<file path="config.mk">
export PLATFORM = asap7
export DESIGN_NAME = uart_rx_parallel
export DESIGN_NICKNAME = d
export VERILOG_FILES = /design/src/rtl/uart_rx_parallel.sv
export SDC_FILE = /design/constraint.sdc
export NUM_CORES = 1
export LEC_CHECK = 0
export ABC_CLOCK_PERIOD_IN_PS = 410
export BUFFER_PORTS_ARGS = -buffer_cell BUFx2_ASAP7_75t_R
export CAP_MARGIN = 40
export CORE_UTILIZATION = 60
export CORNER = BC
export DETAILED_ROUTE_END_ITERATION = 16
export GPL_ROUTABILITY_DRIVEN = 1
export PLACE_DENSITY_LB_ADDON = 0.05
export SYNTH_ARGS = -nofsm -noshare
export SYNTH_HDL_FRONTEND = slang
export SYNTH_SLANG_ARGS = --single-unit
</file>
<file path="constraint.sdc">
# times in ps, capacitances in fF
create_clock -name Clk -period 410 [get_ports Clk]
set_clock_uncertainty 10 [all_clocks]
set_input_delay 82 -clock Clk [delete_from_list [all_inputs] [get_ports Clk]]
set_output_delay 82 -clock Clk [all_outputs]
set_load 5 [all_outputs]
</file>
<file path="src/rtl/uart_rx_parallel.sv">
// 8N1 UART receiver: 2-flop synchroniser, mid-bit sampling FSM, one byte out per good frame.
// Define UART_RX_PARITY_EN to add an even-parity bit after the data bits and a parity_error pulse.
module uart_rx_parallel #(
    parameter int CLKS_PER_BIT = 10416
) (
    input  logic       Clk,
    input  logic       Rst,
    input  logic       rx_serial,
    output logic [7:0] data_parallel,
    output logic       data_valid,
    output logic       frame_error,
`ifdef UART_RX_PARITY_EN
    output logic       parity_error,
`endif
    output logic       busy
);

    localparam int CNT_W = $clog2(CLKS_PER_BIT);
    localparam logic [CNT_W-1:0] HALF_LAST = CNT_W'(CLKS_PER_BIT / 2 - 1);
    localparam logic [CNT_W-1:0] BIT_LAST  = CNT_W'(CLKS_PER_BIT - 1);

`ifdef UART_RX_PARITY_EN
    typedef enum logic [2:0] {S_IDLE, S_START, S_DATA, S_PARITY, S_STOP} state_t;
`else
    typedef enum logic [1:0] {S_IDLE, S_START, S_DATA, S_STOP} state_t;
`endif

    state_t           state_q, state_d;
    logic [CNT_W-1:0] cnt_q, cnt_d;
    logic [2:0]       idx_q, idx_d;
    logic [1:0]       sync_q, sync_d;
    logic [7:0]       shift_q, shift_d;
    logic [7:0]       data_q, data_d;
    logic             valid_q, valid_d;
    logic             ferr_q, ferr_d;
    logic             rx_s;
`ifdef UART_RX_PARITY_EN
    logic             par_q, par_d;
    logic             perr_q, perr_d;
`endif

    assign sync_d = {sync_q[0], rx_serial};
    assign rx_s   = sync_q[1];

    always_comb begin
        state_d = state_q;
        cnt_d   = cnt_q;
        idx_d   = idx_q;
        shift_d = shift_q;
        data_d  = data_q;
        valid_d = 1'b0;
        ferr_d  = 1'b0;
`ifdef UART_RX_PARITY_EN
        par_d   = par_q;
        perr_d  = 1'b0;
`endif
        case (state_q)
            S_IDLE: begin
                cnt_d = '0;
                if (!rx_s) begin
                    state_d = S_START;
                end
            end
            S_START: begin
                // Start bit is re-checked at its centre so short glitches are rejected.
                if (cnt_q == HALF_LAST) begin
                    cnt_d = '0;
                    if (!rx_s) begin
                        state_d = S_DATA;
                        idx_d   = '0;
                    end else begin
                        state_d = S_IDLE;
                    end
                end else begin
                    cnt_d = cnt_q + CNT_W'(1);
                end
            end
            S_DATA: begin
                if (cnt_q == BIT_LAST) begin
                    cnt_d          = '0;
                    shift_d[idx_q] = rx_s;
                    if (idx_q == 3'd7) begin
`ifdef UART_RX_PARITY_EN
                        state_d = S_PARITY;
`else
                        state_d = S_STOP;
`endif
                    end else begin
                        idx_d = idx_q + 3'd1;
                    end
                end else begin
                    cnt_d = cnt_q + CNT_W'(1);
                end
            end
`ifdef UART_RX_PARITY_EN
            S_PARITY: begin
                if (cnt_q == BIT_LAST) begin
                    cnt_d   = '0;
                    par_d   = rx_s;
                    state_d = S_STOP;
                end else begin
                    cnt_d = cnt_q + CNT_W'(1);
                end
            end
`endif
            S_STOP: begin
                if (cnt_q == BIT_LAST) begin
                    cnt_d   = '0;
                    state_d = S_IDLE;
                    if (!rx_s) begin
                        ferr_d = 1'b1;
`ifdef UART_RX_PARITY_EN
                    end else if (par_q != ^shift_q) begin
                        perr_d = 1'b1;
`endif
                    end else begin
                        data_d  = shift_q;
                        valid_d = 1'b1;
                    end
                end else begin
                    cnt_d = cnt_q + CNT_W'(1);
                end
            end
            default: begin
                state_d = S_IDLE;
                cnt_d   = '0;
            end
        endcase
    end

    always_ff @(posedge Clk) begin
        if (Rst) begin
            state_q <= S_IDLE;
            cnt_q   <= '0;
            idx_q   <= '0;
            sync_q  <= 2'b11;
            data_q  <= '0;
            valid_q <= 1'b0;
            ferr_q  <= 1'b0;
`ifdef UART_RX_PARITY_EN
            perr_q  <= 1'b0;
`endif
        end else begin
            state_q <= state_d;
            cnt_q   <= cnt_d;
            idx_q   <= idx_d;
            sync_q  <= sync_d;
            data_q  <= data_d;
            valid_q <= valid_d;
            ferr_q  <= ferr_d;
`ifdef UART_RX_PARITY_EN
            perr_q  <= perr_d;
`endif
        end
    end

    // Assembly registers are only read after being fully written within a frame.
    always_ff @(posedge Clk) begin
        shift_q <= shift_d;
`ifdef UART_RX_PARITY_EN
        par_q   <= par_d;
`endif
    end

    assign data_parallel = data_q;
    assign data_valid    = valid_q;
    assign frame_error   = ferr_q;
`ifdef UART_RX_PARITY_EN
    assign parity_error  = perr_q;
`endif
    assign busy          = (state_q != S_IDLE);

endmodule

</file>
==> impl_metrics.env, run 1 <==
export IMPL_final_area_sq_um=29.0
export IMPL_status="completed"
export IMPL_hold_buffers=0
export IMPL_grtUsageTotal_pct=6.95
export IMPL_placed_area_sq_um=28.2
export IMPL_clock_path_buffers=2
export IMPL_worstHoldPathCells=1
export IMPL_route_detailed_drc=0
export IMPL_hpwlAfterDp_um=293
export IMPL_power_frac_seq_pct=60.7
export IMPL_fmax_mhz=3960
export IMPL_overflow=0
export IMPL_post_route_util_pct=67.3
export IMPL_period_needed_ps=253
export IMPL_wl_m2_um=163
export IMPL_die_w_um=8.68
export IMPL_cts_max_level=2
export IMPL_cts_repair_resized=0
export IMPL_regArea_sq_um=11.4
export IMPL_ant_nets=0
export IMPL_synth_avg_cell_area_sq_um=0.129
export IMPL_drt_pass1_iter_count=2
export IMPL_max_cap_violations=0
export IMPL_grt_max_degree=18
export IMPL_hold_viol=0
export IMPL_worstHoldPathType="flip-flop to flip-flop"
export IMPL_yosysWarnings=1
export IMPL_worst_path_max_fanout=17
export IMPL_cts_tree="done"
export IMPL_yosysSeqAreaShare_pct=42.5
export IMPL_dieArea_sq_um=75.3
export IMPL_tightest_slew_ps=111
export IMPL_power_mw=0.236
export IMPL_p_int_mw=0.181
export IMPL_n_fill_cell=222
export IMPL_routed_via_density=6.61
export IMPL_clk_pin_slew_worst_paths_ps=27
export IMPL_ys_seq_elements=39
export IMPL_num_rows=24
export IMPL_p_sw_share_pct=23.4
export IMPL_syn_inst=207
export IMPL_vias=1759
export IMPL_wl_m4_um=35
export IMPL_core_area_sq_um=43.0
export IMPL_n_antenna_cell=0
export IMPL_final_setup_tns_ps=0
export IMPL_crit_path_end_kind="flip-flop"
export IMPL_layout_commonest_cell="DFFHQNx1"
export IMPL_nets=220
export IMPL_p_leak_nw=17.7
export IMPL_dp_cells=258
export IMPL_cts_setup_buffers=0
export IMPL_ir_drop_mv=1.55
export IMPL_layout_common_cells="DFFHQNx1, INVx1, NAND2x1"
export IMPL_post_route_period_util_pct=61.6
export IMPL_synth_area_sq_um=26.8
export IMPL_p_sw_mw=0.0553
export IMPL_slew_headroom_pct=65.3
export IMPL_port_buffers=13
export IMPL_multi_input_area_sq_um=13.2
export IMPL_syn_num_nets=210
export IMPL_numClockSinks=39
export IMPL_grt_pass1_vias=1626
export IMPL_grt_setup_unrepaired="false"
export IMPL_layout_area_overhead_vs_synth_pct=8.34
export IMPL_finalWirelength_um=403
export IMPL_post_layout_nonfiller_instances=266
export IMPL_cp_data_arrival_time_ps=275
export IMPL_clock_latency_ps=40
export IMPL_ios=14
export IMPL_slew_viol_final=0
export IMPL_cts_root_buf="BUFx2"
export IMPL_initial_core_util_pct=62.2
export IMPL_layout_drive_gt1_share_pct=28.4
export IMPL_setup_viol=0
export IMPL_wl_per_cell_um=1.52
export IMPL_drt_iter0_drc=36
export IMPL_powerDensity_nw_per_um2=8160
export IMPL_synth_async_reset_ratio_pct=0
export IMPL_synth_flop_cell="DFFHQNx1"
export IMPL_die_h_um=8.68
export IMPL_critPathLaunchType="flip-flop"
export IMPL_wl_m3_um=196
export IMPL_path_class="flip-flop to flip-flop"
export IMPL_numCtsBuffers=5
export IMPL_pwr_share_comb_pct=2.1
export IMPL_routabilityCongestion=0.498
export IMPL_synth_distinct_cells=23
export IMPL_reg2reg_depth=5
export IMPL_power_frac_clock_pct=37.2
export IMPL_cp_data_required_time_ps=432
export IMPL_grt_pass1_wl_um=695
==> Yosys cell counts (6+ instances only) <==
cell type	n	area [sq um]
DFFHQNx1	39	11.4
INVx1	29	1.27
NAND2x1	25	2.19
OR3x1	17	1.49
AND3x1	12	1.05
OA211x2	11	1.28
OAI21x1	11	1.28
AND2x2	8	0.700
BUFx2	7	0.510
OA21x2	7	0.714
OR4x1	7	0.714
OR5x1	7	0.816
NOR2x1	6	0.525
OR2x2	6	0.525
==> registers in the layout, indices dropped and copies added (netlist names) <==
name	count
cnt_q	14
data_parallel	8
shift_q	8
idx_q	3
state_q	2
sync_q	2
data_valid	1
frame_error	1
==> layer usage <==
metal	GRT usage, %	part of all wire, %	vias up
M6	0	0	0
M3	13.2	49	85
M4	2.86	8.7	12
M5	2.32	2.0	0
M2	15.6	40	945
M7	0	0	-
M1	-	-	717
==> final timing paths <==
path             start                to  slack [ps]
max           cnt_q[0]  data_parallel[1]         157
min          sync_q[0]         sync_q[1]          22
max reg2reg   cnt_q[0]  data_parallel[1]         157
min reg2reg  sync_q[0]         sync_q[1]          22
==> cell type report <==
| cell class | count | share of cell area, % |
|---|---|---|
| multi-input cells | 129 | 45.6 |
| flip-flops and latches | 39 | 39.2 |
| repair buffers | 13 | 3.27 |
| inverters | 29 | 4.38 |
| well taps | 48 | 4.83 |
| clock inverters | 2 | 0.604 |
| clock buffers | 6 | 2.06 |
==> cells by family (layout without fill, tap and decap cells) <==
group / count (synthesis) / count (layout) / synth area share, %
simple gates: 94 / 94 / 33.1
flops: 39 / 39 / 42.5
xor+xnor: 3 / 3 / 1.80
buf+inv: 39 / 50 / 8.07
compound gates: 32 / 32 / 14.6
==> critical path, cell delays in order, from the launching register on <==
cell,delay [ps]
DFFHQNx1,50
OR2x2,23
OR5x1,46
OR4x1,67
NAND2x1,20
OA211x2,22
==> stage by stage <==
step	hold WS [ps]	setup slack, ps
after floorplan	20.4	177
after global placement	21.0	166
after detailed placement	21.2	160
after CTS	22.4	160
after global routing	23.3	152
final	22.1	157
==> power by group through the flow <==
stage / combinational, mW / sequential [mW] / clock [mW]
6_report: 0.00495 / 0.144 / 0.0879
5_1_grt: 0.00517 / 0.144 / 0.0933
4_1_cts: 0.00493 / 0.144 / 0.0892
3_5_place_dp: 0.00491 / 0.149 / 0
3_3_place_gp: 0.00490 / 0.149 / 0
2_1_floorplan: 0.00409 / 0.149 / 0
Note: power is estimated with default switching activity, not from simulation.
==> run 2: changes to the inputs <==
--- a/config.mk
+++ b/config.mk
@@ -5,10 +5,10 @@
 export SDC_FILE = /design/constraint.sdc
 export NUM_CORES = 1
 export LEC_CHECK = 0
-export ABC_CLOCK_PERIOD_IN_PS = 410
+export ABC_CLOCK_PERIOD_IN_PS = 220
 export BUFFER_PORTS_ARGS = -buffer_cell BUFx2_ASAP7_75t_R
 export CAP_MARGIN = 40
-export CORE_UTILIZATION = 60
+export CORE_UTILIZATION = 54
 export CORNER = BC
 export DETAILED_ROUTE_END_ITERATION = 16
 export GPL_ROUTABILITY_DRIVEN = 1
==> constraint.sdc (replaced) <==
# times in ps, capacitances in fF
create_clock -name Clk -period 220 [get_ports Clk]
set_clock_uncertainty 10 [all_clocks]
set_input_delay 44 -clock Clk [delete_from_list [all_inputs] [get_ports Clk]]
set_output_delay 44 -clock Clk [all_outputs]
set_load 5 [all_outputs]
==> run 2 against run 1 <==
  * Sequential cell count unchanged
  * Non-clock buffer count grew 17
  * Sequential power is 85% higher
  * Critical path depth is 1 higher
  * Critical endpoint is now data_parallel[3]
==> impl_metrics.env, run 2 (synthesis gave the netlist of run 1 again) <==
export IMPL_status="completed"
export IMPL_worst_path_max_fanout=17
export IMPL_n_fill_cell=259
export IMPL_post_route_util_pct=65.2
export IMPL_grt_pass1_wl_um=728
export IMPL_wl_per_cell_um=1.47
export IMPL_routed_via_density=6.16
export IMPL_p_int_mw=0.346
export IMPL_clk_pin_slew_worst_paths_ps=27
export IMPL_vias=1756
export IMPL_ios=14
export IMPL_cp_buffers_inverters=1
export IMPL_die_h_um=9.04
export IMPL_layout_common_cells="DFFHQNx1, INVx1, NAND2x1"
export IMPL_n_antenna_cell=0
export IMPL_ir_drop_mv=2.82
export IMPL_critPathLaunchType="flip-flop"
export IMPL_powerDensity_nw_per_um2=14500
export IMPL_cts_root_buf="BUFx2"
export IMPL_clock_latency_ps=39
export IMPL_numClockSinks=39
export IMPL_post_route_period_util_pct=98.7
export IMPL_cp_data_arrival_time_ps=239
export IMPL_clock_path_buffers=2
export IMPL_placed_area_sq_um=29.7
export IMPL_dieArea_sq_um=81.7
export IMPL_power_frac_clock_pct=37.3
export IMPL_grt_pass1_vias=1755
export IMPL_numCtsBuffers=5
export IMPL_r2r_setup_slack_ps=3
export IMPL_cts_tree="done"
export IMPL_routabilityCongestion=0.505
export IMPL_tightest_slew_ps=57.1
export IMPL_worstHoldPathType="primary input to flip-flop"
export IMPL_layout_commonest_cell="DFFHQNx1"
export IMPL_p_sw_mw=0.0989
export IMPL_power_frac_seq_pct=60.1
export IMPL_slew_headroom_pct=82.2
export IMPL_path_class="flip-flop to flip-flop"
export IMPL_core_area_sq_um=47.0
export IMPL_hpwlAfterDp_um=316
export IMPL_max_cap_violations=0
export IMPL_grt_setup_unrepaired="true"
export IMPL_crit_path_end_kind="flip-flop"
export IMPL_slowest_stage="DFFHQNx1"
export IMPL_finalWirelength_um=420
export IMPL_cts_max_level=2
export IMPL_grtUsageTotal_pct=7.07
export IMPL_final_area_sq_um=30.7
export IMPL_overflow=0
export IMPL_largest_reg_flops=14
export IMPL_ant_nets=0
export IMPL_drt_iter0_drc=42
export IMPL_setup_viol=0
export IMPL_route_detailed_drc=0
export IMPL_p_leak_nw=20.4
export IMPL_num_rows=25
export IMPL_grt_max_degree=18
export IMPL_port_buffers=13
export IMPL_period_needed_ps=217
export IMPL_hold_buffers=0
export IMPL_nets=237
export IMPL_cts_repair_resized=0
export IMPL_layout_drive_gt1_share_pct=33.6
export IMPL_drt_pass1_iter_count=2
export IMPL_top_register="cnt_q"
export IMPL_cp_slowest_stage_delay_ps=49
export IMPL_p_sw_share_pct=22.2
export IMPL_die_w_um=9.04
export IMPL_hold_viol=0
export IMPL_initial_core_util_pct=56.9
export IMPL_pwr_share_comb_pct=2.6
export IMPL_crit_family="simple AND/OR/NAND/NOR gates"
export IMPL_cp_data_required_time_ps=242
export IMPL_fmax_mhz=4600
export IMPL_slew_viol_final=0
export IMPL_crit_chain="OR2x2, OR5x1, OR4x1, BUFx6f, NAND2x1, OA211x2"
export IMPL_layout_area_overhead_vs_synth_pct=14.6
==> run 2: changes by cell type in the layout (fill, tap and decap cells not counted) <==
cell and change:
INVx5 -1, BUFx6f +2, BUFx4f +1, BUFx3 +15
==> run 2: cell type report <==
| class | instances | area (sq um) | share of cell area (%) |
|---|---|---|---|
| multi-input combinational | 129 | 13.2 | 43.1 |
| sequential | 39 | 11.4 | 37.1 |
| timing repair buffer | 30 | 2.55 | 8.32 |
| tap | 50 | 1.46 | 4.76 |
| inverter | 29 | 1.27 | 4.14 |
| clock buffer | 7 | 0.714 | 2.33 |
| clock inverter | 1 | 0.0729 | 0.238 |
==> run 2: final timing paths <==
check | depth (start not counted) | to | start
worst max-delay path | 6 | data_parallel[3] | cnt_q[0]
worst min-delay path | 2 | data_valid | Rst
worst max register to register | 6 | data_parallel[3] | cnt_q[0]
worst min register to register | 1 | sync_q[1] | sync_q[0]
==> run 2: routing by layer <==
layer	routed length [um]	track usage, %
M2	154	13.0
M3	236	16.6
M4	20	2.29
M5	8	2.02
M6	0	0
M7	0	0
==> run 2: metrics by stage <==
step | hold slack [ps] | setup TNS (ps) | setup slack (ps) | total power [mW] | instances
4_1_cts | 4.12 | 0 | 3.10 | 0.447 | 283
3_5_place_dp | 21.9 | 0 | 2.05 | 0.289 | 275
2_1_floorplan | 20.4 | -3.90 | -3.90 | 0.286 | 207
6_report | 5.16 | 0 | 2.76 | 0.445 | 285
5_1_grt | 2.60 | -4.03 | -1.37 | 0.456 | 285
3_3_place_gp | 21.5 | 0 | 6.33 | 0.289 | 275
==> run 2: power groups by stage <==
| stage | registers (mW) | logic (mW) | clock network [mW] |
|---|---|---|---|
| 3_5_place_dp | 0.278 | 0.0113 | 0 |
| 3_3_place_gp | 0.278 | 0.0112 | 0 |
| 4_1_cts | 0.267 | 0.0113 | 0.169 |
| 6_report | 0.267 | 0.0115 | 0.166 |
| 5_1_grt | 0.267 | 0.0121 | 0.177 |
| 2_1_floorplan | 0.278 | 0.00761 | 0 |
==> run 2: timing repair <==
| item | in CTS | in global routing |
|---|---|---|
| setup endpoints to repair | 0 | 7 |
| setup buffers | 0 | 2 |
| hold endpoints to repair | 0 | 0 |
==> run 3: changes to the inputs <==
--- a/config.mk
+++ b/config.mk
@@ -12,7 +12,7 @@
 export CORNER = BC
 export DETAILED_ROUTE_END_ITERATION = 16
 export GPL_ROUTABILITY_DRIVEN = 1
-export PLACE_DENSITY_LB_ADDON = 0.05
+export PLACE_DENSITY_LB_ADDON = 0.12
 export SYNTH_ARGS = -nofsm -noshare
 export SYNTH_HDL_FRONTEND = slang
 export SYNTH_SLANG_ARGS = --single-unit
==> run 3 against run 2 <==
  * Total power is 4.8% lower
  * Via count rose by 0.34%
  * Sequential share of layout area is 0.25 points higher
  * Critical path depth is the same
  * Final area shrank 0.67%
  * Clock-buffer cell count up 1
  * Wire length is 4.0% lower
  * First-iteration DRC count down 24%
==> impl_metrics.env, run 3 (synthesis gave the netlist of run 1 again) <==
export IMPL_status="completed"
export IMPL_numCtsBuffers=5
export IMPL_largest_reg_flops=14
export IMPL_busiest_layer="M3"
export IMPL_post_place_ws_ps=5.83
export IMPL_fmax_mhz=4670
export IMPL_cp_data_arrival_time_ps=236
export IMPL_reg2reg_depth=6
export IMPL_slew_headroom_pct=82.3
export IMPL_routed_via_density=6.20
export IMPL_layout_area_overhead_vs_synth_pct=13.8
export IMPL_hpwlAfterDp_um=313
export IMPL_worst_path_max_fanout=17
export IMPL_vias=1762
export IMPL_grt_pass1_wl_um=673
export IMPL_finalWirelength_um=403
export IMPL_layout_setup_ws_ps=5.76
export IMPL_setup_viol=0
export IMPL_ant_nets=0
export IMPL_use_m2_pct=13.5
export IMPL_hold_buffers=0
export IMPL_clock_path_buffers=2
export IMPL_crit_path_end_kind="flip-flop"
export IMPL_p_leak_nw=20.1
export IMPL_cp_data_required_time_ps=241
export IMPL_slew_viol_final=0
export IMPL_clock_latency_ps=40
export IMPL_num_rows=25
export IMPL_worstHoldPathCells=2
export IMPL_m3_usage_pct=13.8
export IMPL_max_cap_violations=0
export IMPL_post_layout_nonfiller_instances=284
export IMPL_n_fill_cell=262
export IMPL_cts_root_buf="BUFx2"
export IMPL_wl_per_cell_um=1.42
export IMPL_port_buffers=13
export IMPL_top_register="cnt_q"
export IMPL_worstHoldPathType="primary input to flip-flop"
export IMPL_overflow=0
export IMPL_layout_drive_gt1_share_pct=33.3
export IMPL_m4_usage_pct=1.98
export IMPL_grt_max_degree=18
export IMPL_post_route_period_util_pct=97.4
export IMPL_route_detailed_drc=0
export IMPL_drt_pass1_iter_count=3
export IMPL_layout_common_cells="DFFHQNx1, INVx1, NAND2x1"
export IMPL_cp_slowest_stage_delay_ps=48
export IMPL_powerDensity_nw_per_um2=13900
export IMPL_clk_pin_slew_worst_paths_ps=25
export IMPL_dp_cells=276
export IMPL_routabilityCongestion=0.512
export IMPL_grt_setup_unrepaired="false"
export IMPL_slowest_stage="DFFHQNx1"
export IMPL_cts_max_level=2
export IMPL_cts_repair_resized=0
export IMPL_critPathLaunchType="flip-flop"
export IMPL_core_area_sq_um=47.0
export IMPL_ir_drop_mv=2.90
export IMPL_period_needed_ps=214
export IMPL_die_w_um=9.04
export IMPL_crit_chain="OR2x2, OR5x1, OR4x1, BUFx6f, NAND2x1, OA211x2"
export IMPL_dieArea_sq_um=81.7
export IMPL_cts_tree="done"
export IMPL_n_antenna_cell=0
export IMPL_hold_viol=0
export IMPL_tightest_slew_ps=56.7
export IMPL_nets=236
export IMPL_cts_setup_buffers=0
export IMPL_numClockSinks=39
export IMPL_path_class="flip-flop to flip-flop"
export IMPL_grtUsageTotal_pct=6.65
export IMPL_die_h_um=9.04
export IMPL_grt_pass1_vias=1660
export IMPL_initial_core_util_pct=56.9
export IMPL_layout_commonest_cell="DFFHQNx1"
export IMPL_drt_iter0_drc=32
export IMPL_ios=14
## run 3: cell type report
class / instances / area [sq um] / share of cell area, %
flip-flops and latches: 39 / 11.4 / 37.3
inverters: 29 / 1.27 / 4.16
clock buffers: 8 / 0.671 / 2.20
multi-input cells: 129 / 13.2 / 43.4
repair buffers: 29 / 2.46 / 8.09
well taps: 50 / 1.46 / 4.79
## run 3: through the flow
step / hold slack, ps / power (mW) / utilization, % / TNS [ps] / area [sq um]
2_1_floorplan: 20.4 / 0.286 / - / -3.90 / 26.8
3_3_place_gp: 21.2 / 0.290 / 63.3 / 0 / 29.8
3_5_place_dp: 22.2 / 0.290 / 63.3 / 0 / 29.8
4_1_cts: 6.31 / 0.425 / 64.8 / 0 / 30.5
5_1_grt: 4.39 / 0.434 / 64.8 / 0 / 30.5
6_report: 7.21 / 0.423 / 64.8 / 0 / 30.5
## run 3: layer usage
layer,wire length (um),share of wire (%)
M2,155,38
M3,208,52
M4,25,6.2
M5,13,3.2
M6,0,0
M7,0,0
## run 3: path summary, 6_finish.rpt
path,start,slack (ps),endpoint
worst max register to register,cnt_q[1],6,data_parallel[3]
worst min register to register,sync_q[0],22,sync_q[1]
worst min-delay path,rx_serial,7,sync_q[0]
worst max-delay path,cnt_q[1],6,data_parallel[3]
## run 3: worst max-delay path, delay by kind of cell (launching register included)
kind            cells  cell delay, ps
flops               1              48
simple gates        4             105
buf+inv             1              19
compound gates      1              20
## run 3: power breakdown
part	internal (mW)	switching (mW)	total [mW]
logic	0.00490	0.00690	0.0118
registers	0.266	0.000878	0.267
clock network	0.0582	0.0864	0.145
